File: config.mk
export PLATFORM = ihp-sg13g2
export DESIGN_NAME = rep_serial_tx
export DESIGN_NICKNAME = d
export VERILOG_FILES = /design/src/rtl/rep_serial_pkg.sv /design/src/rtl/rep_counter.sv /design/src/rtl/rep_serial_tx.sv
export SDC_FILE = /design/constraint.sdc
export NUM_CORES = 1
export LEC_CHECK = 0
export BUFFER_PORTS_ARGS = -buffer_cell sg13g2_buf_2
export CAP_MARGIN = 30
export CORE_AREA = 20 20 83 86
export CTS_BUF_LIST = sg13g2_buf_4
export DETAILED_ROUTE_END_ITERATION = 6
export DIE_AREA = 0 0 103 106
export SYNTH_ARGS = -nofsm -noshare
export SYNTH_HDL_FRONTEND = slang
export SYNTH_SLANG_ARGS = --single-unit
File: constraint.sdc
create_clock -name clk -period 2.6 [get_ports clk]
set_input_delay 0.13 -clock clk [delete_from_list [all_inputs] [get_ports clk]]
set_output_delay 0.13 -clock clk [all_outputs]
set_load 0.02 [all_outputs]
File: src/rtl/rep_serial_pkg.sv
// Shared types and helpers for the repetition-coded serial transmitter.
// Holds the FSM state encoding, default geometry and frame-length arithmetic.
package rep_serial_pkg;

   typedef enum logic [1:0] {
      IDLE = 2'd0,
      SEND = 2'd1,
      DONE = 2'd2
   } state_t;

   localparam int DEF_DATA_W = 8;
   localparam int DEF_REP    = 3;

   // Number of valid line cycles in one frame, parity bit included when enabled.
   function automatic int frame_len(input int data_w, input int rep, input bit parity);
      return (data_w + (parity ? 1 : 0)) * rep;
   endfunction

endpackage

File: src/rtl/rep_counter.sv
// Modulo-REP repetition counter; tc is high while the count sits at REP-1.
// Latency: count updates on the clock edge; no backpressure, enable-gated only.
module rep_counter #(
   parameter int REP = 3
) (
   input  logic clk,
   input  logic rst,
   input  logic clr,
   input  logic en,
   output logic tc
);

   localparam int CW = (REP > 1) ? $clog2(REP) : 1;

   logic [CW-1:0] cnt;

   assign tc = (cnt == CW'(REP - 1));

   always_ff @(posedge clk) begin
      if (rst || clr) begin
         cnt <= '0;
      end else if (en) begin
         cnt <= tc ? '0 : cnt + CW'(1);
      end
   end

endmodule

File: src/rtl/rep_serial_tx.sv
// Repetition-coded serial transmitter: LSB first, each bit held REP cycles, then a done pulse.
// Optional even parity bit after the MSB when REP_SERIAL_TX_PARITY_EN is defined.
module rep_serial_tx
   import rep_serial_pkg::*;
#(
   parameter int DATA_W = DEF_DATA_W,
   parameter int REP    = DEF_REP
) (
   input  logic              clk,
   input  logic              rst,
   input  logic [DATA_W-1:0] data_in,
   input  logic              load,
   output logic              ready,
   output logic              tx_out,
   output logic              tx_valid,
   output logic              done
);

`ifdef REP_SERIAL_TX_PARITY_EN
   localparam bit PAR_EN = 1'b1;
`else
   localparam bit PAR_EN = 1'b0;
`endif

   localparam int NBITS = frame_len(DATA_W, REP, PAR_EN) / REP;
   localparam int BW    = (NBITS > 1) ? $clog2(NBITS) : 1;

   state_t           state, state_nxt;
   logic [NBITS-1:0] shreg, shreg_nxt, load_word;
   logic [BW-1:0]    bit_idx, bit_nxt;
   logic             rep_clr, rep_en, rep_tc;

`ifdef REP_SERIAL_TX_PARITY_EN
   assign load_word = {^data_in, data_in};
`else
   assign load_word = data_in;
`endif

   assign ready = (state == IDLE);

   rep_counter #(.REP(REP)) u_rep_counter (
      .clk (clk),
      .rst (rst),
      .clr (rep_clr),
      .en  (rep_en),
      .tc  (rep_tc)
   );

   always_comb begin
      state_nxt = state;
      shreg_nxt = shreg;
      bit_nxt   = bit_idx;
      rep_clr   = 1'b0;
      rep_en    = 1'b0;
      unique case (state)
         IDLE: begin
            if (load) begin
               state_nxt = SEND;
               shreg_nxt = load_word;
               bit_nxt   = '0;
               rep_clr   = 1'b1;
            end
         end
         SEND: begin
            rep_en = 1'b1;
            if (rep_tc) begin
               if (bit_idx == BW'(NBITS - 1)) begin
                  state_nxt = DONE;
               end else begin
                  shreg_nxt = shreg >> 1;
                  bit_nxt   = bit_idx + BW'(1);
               end
            end
         end
         DONE:    state_nxt = IDLE;
         default: state_nxt = IDLE;
      endcase
   end

   // Line outputs are registered from the next-state view so they align with the state they describe.
   always_ff @(posedge clk) begin
      if (rst) begin
         state    <= IDLE;
         shreg    <= '0;
         bit_idx  <= '0;
         tx_out   <= 1'b0;
         tx_valid <= 1'b0;
         done     <= 1'b0;
      end else begin
         state    <= state_nxt;
         shreg    <= shreg_nxt;
         bit_idx  <= bit_nxt;
         tx_valid <= (state_nxt == SEND);
         tx_out   <= (state_nxt == SEND) & shreg_nxt[0];
         done     <= (state_nxt == DONE);
      end
   end

endmodule
**Word-level counts from Yosys, hierarchy flattened**

Index checks and enable logic that the tools add are counted.

- Shifts and indexed selects: 0
- $add $sub $neg: 2
- Bitwise operators: 1
- Divide/modulo/power cells: 0
- Muxes and demuxes: 16
- Eq/ne operators: 8
- Multipliers: 0
- Reductions and logical operators: 4
- $lt $le $gt $ge: 0

Operator list:

| cell | count |
|---|---|
| 2-to-1 mux 8 bit | 3 |
| case mux 8 bit (2 select lines) | 1 |
| 2-to-1 mux 3 bit | 3 |
| 2-to-1 mux 2 bit | 4 |
| case mux 3 bit (2 select lines) | 1 |
| equality test 2 x 1 -> 1 bit, second input constant | 2 |
| equality test 2 bit, second input constant | 2 |
| inequality test 2 bit, second input constant | 2 |
| case mux 2 bit (2 select lines) | 1 |
| AND reduction 4 bit | 1 |
| adder 3 x 1 -> 3 bit, second input constant | 1 |
| equality test 3 bit, second input constant | 1 |
| 2-to-1 mux 1 bit | 3 |
| adder 2 x 1 -> 2 bit, second input constant | 1 |
| zero test 2 bit | 1 |
| inequality test 2 x 1 -> 1 bit, second input constant | 1 |
| nonzero test 2 bit | 1 |
| AND 1 bit | 1 |
| logical OR 1 bit | 1 |

- Memories: 0
- Bits in latches: 0
- Word-level logic and storage cells: 39
- Memory bits (writable): 0
- Memory bits (read-only): 0
- Bits in registers: 18
- Input port bits: 11

**Logic depth before layout (Yosys ltp)**

Gate-level depths: netlist of run 1.

- Depth in word-level cells: 6
- Gate-level depth with buffers: 5

**By module**

Synthesis of run 1 repeated with hierarchy kept, for this count alone.

- Cells, all modules: 81
- Area total of the unflattened synthesis: 1,405.9 um^2

Modules (own cells, without submodules):

| module | sequential area each (um^2) | cells an instance | times used | area each (um^2) |
|---|---|---|---|---|
| rep_serial_tx | 685.8 | 71 | 1 | 1,204.5 |
| rep_counter | 98.0 | 10 | 1 | 201.4 |

**Worst setup path before layout of run 1**

No wires, ideal clock.

- Path kind: register -> register
- Start point: reg tx_valid (netlist name)
- End point: reg shreg[0]
- Arrival time: 0.891 ns
- Path buffers: 1
- Stages on the path, launching flop included: 6
- Data required time: 2.474 ns
- Period minus slack after synthesis: 1.018 ns
- Slack: 1.582 ns
- Setup time: 0.126 ns
- Cells stage by stage: dfrbpq_1 nor2_1 and2_1 buf_1 a22oi_1 a21oi_1

RTL lines:

| element | line | text |
|---|---|---|
| end signal: assignment | rep_serial_tx.sv:91 | `shreg <= shreg_nxt;` |
| end: declaration | rep_serial_tx.sv:29 | `logic [NBITS-1:0] shreg, shreg_nxt, load_word;` |

==> flow_metrics.tcl, run 1 <==
set metrics [dict create \
    p_per_area_nw_per_um2 296 \
    antenna_found_initial 0 \
    hold_violations 0 \
    outcome "complete, no violations" \
    leakage_uw 0.131 \
    drv_fanout 0 \
    cts_tree "done" \
    cp_slowest_cell "nor3_2" \
    grt_pass1_vias 709 \
    drc 0 \
    die_area_um2 10900 \
    clockRootBuffer "buf_4" \
    first_iter_violations 48 \
    grt_pass1_wl_mm 4.26 \
    std_cell_rows 16 \
    drv_cap 0 \
    final_cell_mix "16 x dfrbpq_1, 16 x tiehi, 14 x buf_2" \
    crit_type "reg -> reg" \
    tap_cells 0 \
    avgViaCountPerCell 5.50 \
    core_area_um2 3770 \
    final_nets 130 \
    vias 644 \
    clockBufferDepth 2 \
    rsz0062_at_grt "false" \
    die_w_um 103 \
    critPathTopFamily "simple AND/OR/NAND/NOR gates" \
    metal2_length_mm 1.34 \
    cp_max_fo 8 \
    htree_levels 2 \
    dr_wl_metal3_mm 1.17 \
    worst_setup_path_end_kind "flip-flop" \
    routabilityCongestion 0.491 \
    die_y_um 106 \
    synth-seq-cells 16 \
    routedWlPerCell_um 21.7 \
    yosys.area.top_type "dfrbpq_1" \
    portBuffers 14 \
    fmaxAchievable_ghz 0.961 \
    final_area_um2 1710 \
    syn_area_per_cell_um2 17.1 \
    drive_above_1_share 0.188 \
    grt_use_total 0.0369 \
    crit_chain "nand2b_2 > nor3_2 > a22oi_1 > a21oi_1" \
    crit_arrival_ns 1.09 \
    slew_headroom 0.885 \
    diodes 0 \
    hold_buffers 0 \
    synth_top_area_share 0.565 \
    cp_slowest_stage_delay_ns 0.28 \
    peakVddDrop_mv 1.29 \
    hpwl_mm 1.99 \
    area_growth_pct 23.3 \
    yosysSeqAreaShare 0.565 \
    clock_latency_ns 0.18 \
    mappedNetlistArea_um2 1390 \
    boundaryPins 15 \
    placed_cell_area_um2 1640 \
    synth_cell_types 18 \
    start_util 0.368 \
    yosys_warnings 1 \
    dr_wl_metal4_um 32 \
    ctsResizeCount 0 \
    totalWireLength_mm 2.54 \
    first_pass_iters 4 \
    tightest_slew_ns 0.288 \
    grt_max_degree 9 \
    postRouteAntennaNets 0 \
    final-max-slew-violation-count 0 \
    required_ns 2.65 \
    clock_sinks 16 \
    grt_overflow 0 \
    setup_viol 0 \
    worstSetupStartpointType "flip-flop" \
    path_clk_slew_ns 0.04 \
    period_share 0.400 \
    cts_setup_buffers 0 \
    cts_made_buffers 5 \
    cp_num_buf_inv 0 \
    fin_skew_ns 0.00479 \
    fin_setup_tns_ns 0 \
    hold_path_class "in -> reg" \
    min_period_ns 1.04 \
    synthTopCellsByArea "dfrbpq_1 56%, a21oi_1 8.5%, nand3_1 7.8%" \
    syn_inst 81 \
]
-- report_power, final --
part / internal (µW) / switching (µW)
clock network: 70.3 / 55.6
logic: 12.7 / 19.2
registers: 344 / 4.17
-- per-layer routing --
metal | GRT usage | share of wire | up-vias
Metal5 | 0 | 0 | -
Metal2 | 0.0924 | 0.53 | 275
Metal4 | 0 | 0.013 | 0
Metal1 | - | - | 363
Metal3 | 0.0599 | 0.46 | 6
-- path summary, 6_finish.rpt --
kind	startpoint	to	slack (ns)	depth (start not counted)
hold / removal	rst	u_rep_counter.cnt[0]	0.07	2
setup / recovery	done	shreg[0]	1.56	4
hold reg to reg	shreg[5]	shreg[5]	0.31	2
setup reg to reg	done	shreg[0]	1.56	4
-- worst reg2reg max path, stage by stage (launching register included) --
cell and delay, ns:
dfrbpq_1 0.21, nand2b_2 0.17, nor3_2 0.28, a22oi_1 0.16
a21oi_1 0.09
-- kinds of logic after synthesis --
logic type / count (synthesis) / share of synthesized area
buffers and inverters: 6 / 0.0275
AO/OA/AOI/OAI: 23 / 0.162
AND/OR/NAND/NOR: 35 / 0.241
other: 1 / 0.00523
flip-flops: 16 / 0.565
-- cell type report --
class                           instances  area [µm²]
Clock buffer                            5        72.6
Timing Repair Buffer                   19         163
Multi-Input combinational cell         58         559
Fill cell                             247        2060
Sequential cell                        16         784
Tie cell                               16         116
Inverter                                3        16.3
-- synthesized netlist by cell type, drive strengths merged --
cell type and number:
nor2 5, and3 2, tiehi 1, a22oi 9, nor4 1, buf 3
a21oi 13, nor3 4, nand2b 2, nand3 12, o21ai 1, and2 2
nand2 3, dfrbpq 16, inv 3, or3 1, nor2b 3
-- per-stage QoR --
stage	cells	hold WS (ns)	power, µW	util	setup slack [ns]
floorplan	96	0.183	370	-	1.58
detailed placement	112	0.259	384	0.434	1.58
global route	117	0.0600	526	0.453	1.44
CTS	117	0.0635	511	0.453	1.57
finish	117	0.0692	507	0.453	1.56
global placement	112	0.254	383	0.434	1.59
-- flip-flops by register name, indices dropped and copies added (netlist names) --
name               flops
u_rep_counter.cnt      2
tx_valid               1
done                   1
shreg                  8
tx_out                 1
bit_idx                3
Note: power is estimated with default switching activity, not from simulation.
==> inputs of run 2 (changes only) <==
Clock period 2.6 ns to 1 ns, I/O delays scaled along.
==> run 2 against run 1 <==
Compared with the run above: die area unchanged; global-route usage decreased by 0.13 points; non-clock buffer count increased by 5; cell area increased by 4.6%; final cell count increased by 4.3%; worst setup slack got worse by 1.5 ns; critical path depth increased by 2; worst hold slack got worse by 0.049 ns; first-iteration DRC count increased by 6.3%; sequential power increased to 2.6 times the previous value; utilization increased by 2.1 points.
==> flow_metrics.tcl, run 2 (synthesis results as in run 1) <==
set metrics [dict create \
    outcome "complete, no violations" \
    setup_viol 0 \
    grt_use_total 0.0355 \
    slew_headroom 0.933 \
    fin_skew_ns 0.00516 \
    crit_chain "buf_1 > nor2b_2 > nand3_1 > buf_2 > nand3_1 > a21oi_1" \
    final-max-slew-violation-count 0 \
    leakage_uw 0.128 \
    cts_made_buffers 5 \
    final_cell_mix "16 x tiehi, 15 x dfrbpq_1, 15 x buf_2" \
    tightest_slew_ns 0.168 \
    hold_violations 0 \
    final_nets 135 \
    hpwl_mm 1.94 \
    grt_max_degree 9 \
    fmaxAchievable_ghz 1.11 \
    path_clk_slew_ns 0.04 \
    grt_pass1_vias 726 \
    crit_type "reg -> reg" \
    std_cell_rows 16 \
    drv_cap 0 \
    critPathMostFrequentCell "nand3_1" \
    cp_slowest_cell "dfrbpq_1" \
    cp_max_fo 8 \
    avgViaCountPerCell 5.53 \
    routedWlPerCell_um 20.4 \
    die_w_um 103 \
    cp_slowest_stage_delay_ns 0.19 \
    totalWireLength_mm 2.48 \
    drv_fanout 0 \
    hold_buffers 0 \
    cts_tree "done" \
    postRouteAntennaNets 0 \
    htree_levels 2 \
    hold_path_class "in -> reg" \
    peakVddDrop_mv 5.02 \
    area_growth_pct 28.9 \
    min_period_ns 0.903 \
    largest_reg_flops 8 \
    start_util 0.368 \
    ff2ff_setup_slack_ns 0.1 \
    rsz0062_at_grt "false" \
    crit_arrival_ns 0.96 \
    first_iter_violations 51 \
    antenna_found_initial 0 \
    first_pass_iters 4 \
    required_ns 1.06 \
    drc 0 \
    core_area_um2 3770 \
    routabilityCongestion 0.478 \
    reg.largest.list "shreg x8, bit_idx x3, u_rep_counter.cnt x2" \
    clock_sinks 16 \
    worstSetupStartpointType "flip-flop" \
    boundaryPins 15 \
    fin_setup_tns_ns 0 \
    period_share 0.903 \
    grt_overflow 0 \
    clock_latency_ns 0.18 \
    p_per_area_nw_per_um2 739 \
    grt_pass1_wl_mm 4.13 \
    regMostFlops "shreg" \
    vias 675 \
    clockBufferDepth 2 \
    die_area_um2 10900 \
    tap_cells 0 \
    portBuffers 14 \
    diodes 0 \
    worst_setup_path_end_kind "flip-flop" \
    drive_above_1_share 0.238 \
    die_y_um 106 \
    total_power_uw 1320 \
    clockRootBuffer "buf_4" \
    mostFrequentLayoutCell "tiehi" \
]
## run 2: cell count changes in the layout (fill, tap and decap cells not counted), sizes merged
| cell | change |
|---|---|
| buf | +5 |
## run 2: per-stage QoR
| stage | std cells | hold WS [ns] | util | area [µm²] | setup WS (ns) |
|---|---|---|---|---|---|
| 6_report | 122 | 0.0198 | 0.474 | 1790 | 0.0974 |
| 5_1_grt | 122 | 0.0148 | 0.474 | 1790 | 0.0178 |
| 4_1_cts | 120 | 0.0122 | 0.469 | 1770 | 0.000191 |
| 3_5_place_dp | 115 | 0.208 | 0.450 | 1700 | 0.0268 |
| 3_3_place_gp | 115 | 0.206 | 0.450 | 1700 | 0.0646 |
| 2_1_floorplan | 96 | 0.103 | - | 1500 | 0.0743 |
## run 2: final timing paths
kind         startpoint        to  cells after the start
min                 rst  shreg[0]                      2
max reg2reg        done  shreg[6]                      6
max                done  shreg[6]                      6
min reg2reg    shreg[3]  shreg[3]                      2
## run 2: critical path: cells and delay by family, from the launching register on
family / cells / cell delay, ns
flops: 1 / 0.19
simple gates: 3 / 0.27
buf+inv: 2 / 0.25
compound gates: 1 / 0.06
## run 2: routing by layer
| layer | routed length (µm) | vias to the layer above | track usage | share of wire |
|---|---|---|---|---|
| Metal1 | - | 372 | - | - |
| Metal2 | 1330 | 295 | 0.0910 | 0.53 |
| Metal3 | 1130 | 8 | 0.0563 | 0.45 |
| Metal4 | 26 | 0 | 0 | 0.010 |
| Metal5 | 0 | - | 0 | 0 |
## run 2: final cells by class
cell class,instances,area (µm²)
multi-input cells,58,566
inverters,3,16.3
flip-flops and latches,16,786
repair buffers,24,232
fillers,249,1980
tie cells,16,116
clock buffers,5,72.6
## run 2: what timing repair did
item,CTS,global route
setup buffers,0,2
setup endpoints to repair,0,8
gates resized for setup,0,2
## run 2: report_power, final
group          total [µW]  switching, µW  internal (µW)
clock network         325            142            183
logic                88.6           49.3           39.3
registers             908           10.9            897
total                1320            203           1120
==> inputs of run 3 (changes only) <==
Settings changed: RECOVER_POWER set to 25.
==> run 3 against run 2 <==
Compared with the run above: die area stayed put; wire length hardly changed; worst hold slack worse by 0.00065 ns; via count is 1.0% lower; final cell count stayed put; sequential share of layout area is 0.18 points higher; worst setup slack better by 0.0031 ns; clock power hardly changed; fmax is 0.35% higher; sequential power hardly changed; critical path type unchanged; highest routed layer unchanged.
==> flow_metrics.tcl, run 3 (synthesis results as in run 1) <==
set metrics [dict create \
    tap_cells 0 \
    totalWireLength_mm 2.49 \
    clock_latency_ns 0.18 \
    vias 668 \
    fin_setup_tns_ns 0 \
    outcome "complete, no violations" \
    cp_slowest_cell "dfrbpq_1" \
    crit_type "reg -> reg" \
    htree_levels 2 \
    drive_above_1_share 0.205 \
    worstSetupStartpointType "flip-flop" \
    drc 0 \
    die_area_um2 10900 \
    hold_path_class "in -> reg" \
    fmaxAchievable_ghz 1.11 \
    ff2ff_setup_slack_ns 0.10 \
    leakage_uw 0.127 \
    r2r_start "done" \
    grt_overflow 0 \
    first_iter_violations 46 \
    worst_setup_path_end_kind "flip-flop" \
    largest_reg_flops 8 \
    min_period_ns 0.899 \
    setup_viol 0 \
    hold_violations 0 \
    routedWlPerCell_um 20.4 \
    start_util 0.368 \
    antenna_found_initial 0 \
    boundaryPins 15 \
    layout_setup_ws_ns 0.101 \
    avgViaCountPerCell 5.48 \
    clockRootBuffer "buf_4" \
    clock_sinks 16 \
    grt_max_degree 9 \
    postRouteAntennaNets 0 \
    p_per_area_nw_per_um2 741 \
    reg.largest.list "shreg x8, bit_idx x3, u_rep_counter.cnt x2" \
    required_ns 1.06 \
    worstHoldStart "rst" \
    slew_headroom 0.933 \
    crit_arrival_ns 0.96 \
    routabilityCongestion 0.478 \
    cts_tree "done" \
    clockBufferDepth 2 \
    mostFrequentLayoutCell "tiehi" \
    peakVddDrop_mv 5.02 \
    die_w_um 103 \
    cp_max_fo 8 \
    hold_depth 2 \
    grt_pass1_vias 726 \
    regMostFlops "shreg" \
    cp_slowest_stage_delay_ns 0.19 \
    grt_pass1_wl_mm 4.13 \
    portBuffers 14 \
    rsz0062_at_grt "false" \
    fin_skew_ns 0.00518 \
    core_area_um2 3770 \
    area_growth_pct 28.4 \
    period_share 0.899 \
    hpwl_mm 1.94 \
    worst-r2r-cell-count 6 \
    tightest_slew_ns 0.168 \
    crit_start "done" \
    path_clk_slew_ns 0.04 \
    first_pass_iters 4 \
    std_cell_rows 16 \
    cts_made_buffers 5 \
    die_y_um 106 \
    hold_buffers 0 \
    whs_endpoint "shreg[0]" \
    r2r-end "shreg[6]" \
    preCtsSetupSlack_ns 0.0268 \
    drv_fanout 0 \
    final-max-slew-violation-count 0 \
    final_cell_mix "16 x tiehi, 15 x dfrbpq_1, 13 x a21oi_1" \
    grt_use_total 0.0355 \
    diodes 0 \
    crit_chain "buf_1 > nor2b_2 > nand3_1 > buf_2 > nand3_1 > a21oi_1" \
    drv_cap 0 \
    critPathMostFrequentCell "nand3_1" \
    final_nets 135 \
]
[run 3: cell count changes in the layout (fill, tap and decap cells not counted)]
cell,previous run,this run
buf_1,6,10
buf_2,15,11
[run 3: worst max path at each step]
stage / end / cells past startpoint
floorplan: shreg[0] / 5
global placement: shreg[6] / 5
detailed placement: shreg[6] / 5
CTS: shreg[6] / 5
global route: shreg[6] / 5
finish: shreg[6] / 6
[run 3: area by class of cell]
type | instances | area (µm²)
flip-flops and latches | 16 | 786
tie cells | 16 | 116
repair buffers | 24 | 225
fillers | 252 | 1990
inverters | 3 | 16.3
clock buffers | 5 | 72.6
multi-input cells | 58 | 566
[run 3: what timing repair did]
action | CTS | global route
resized for setup | 0 | 2
endpoints found under the setup margin | 0 | 8
hold endpoints to repair | 0 | 0
setup buffers | 0 | 2
[run 3: routing by layer]
metal | GRT usage | routed length (µm) | vias up
Metal5 | 0 | 0 | -
Metal4 | 0 | 25 | 0
Metal3 | 0.0563 | 1140 | 7
Metal2 | 0.0910 | 1330 | 289
Metal1 | - | - | 372
[run 3: report_power, final]
group          switching (µW)  internal [µW]  total, µW
combinational            49.3           37.9       87.2
sequential               10.8            897        907
clock                     143            183        326
total                     203           1120       1320
[run 3: critical path: cells and delay by family, from the launching register on]
family	cells	cell delay, ns
DFF	1	0.19
and+or+nand+nor	3	0.27
buffers and inverters	2	0.25
AOI/OAI and AO/OA	1	0.06
[run 3: per-stage QoR]
step	area [µm²]	hold slack [ns]	total power [µW]	std cells	util
global placement	1700	0.206	1000	115	0.450
finish	1780	0.0191	1320	122	0.472
detailed placement	1700	0.208	1000	115	0.450
CTS	1770	0.0122	1330	120	0.469
floorplan	1500	0.103	962	96	-
global route	1780	0.0148	1370	122	0.472
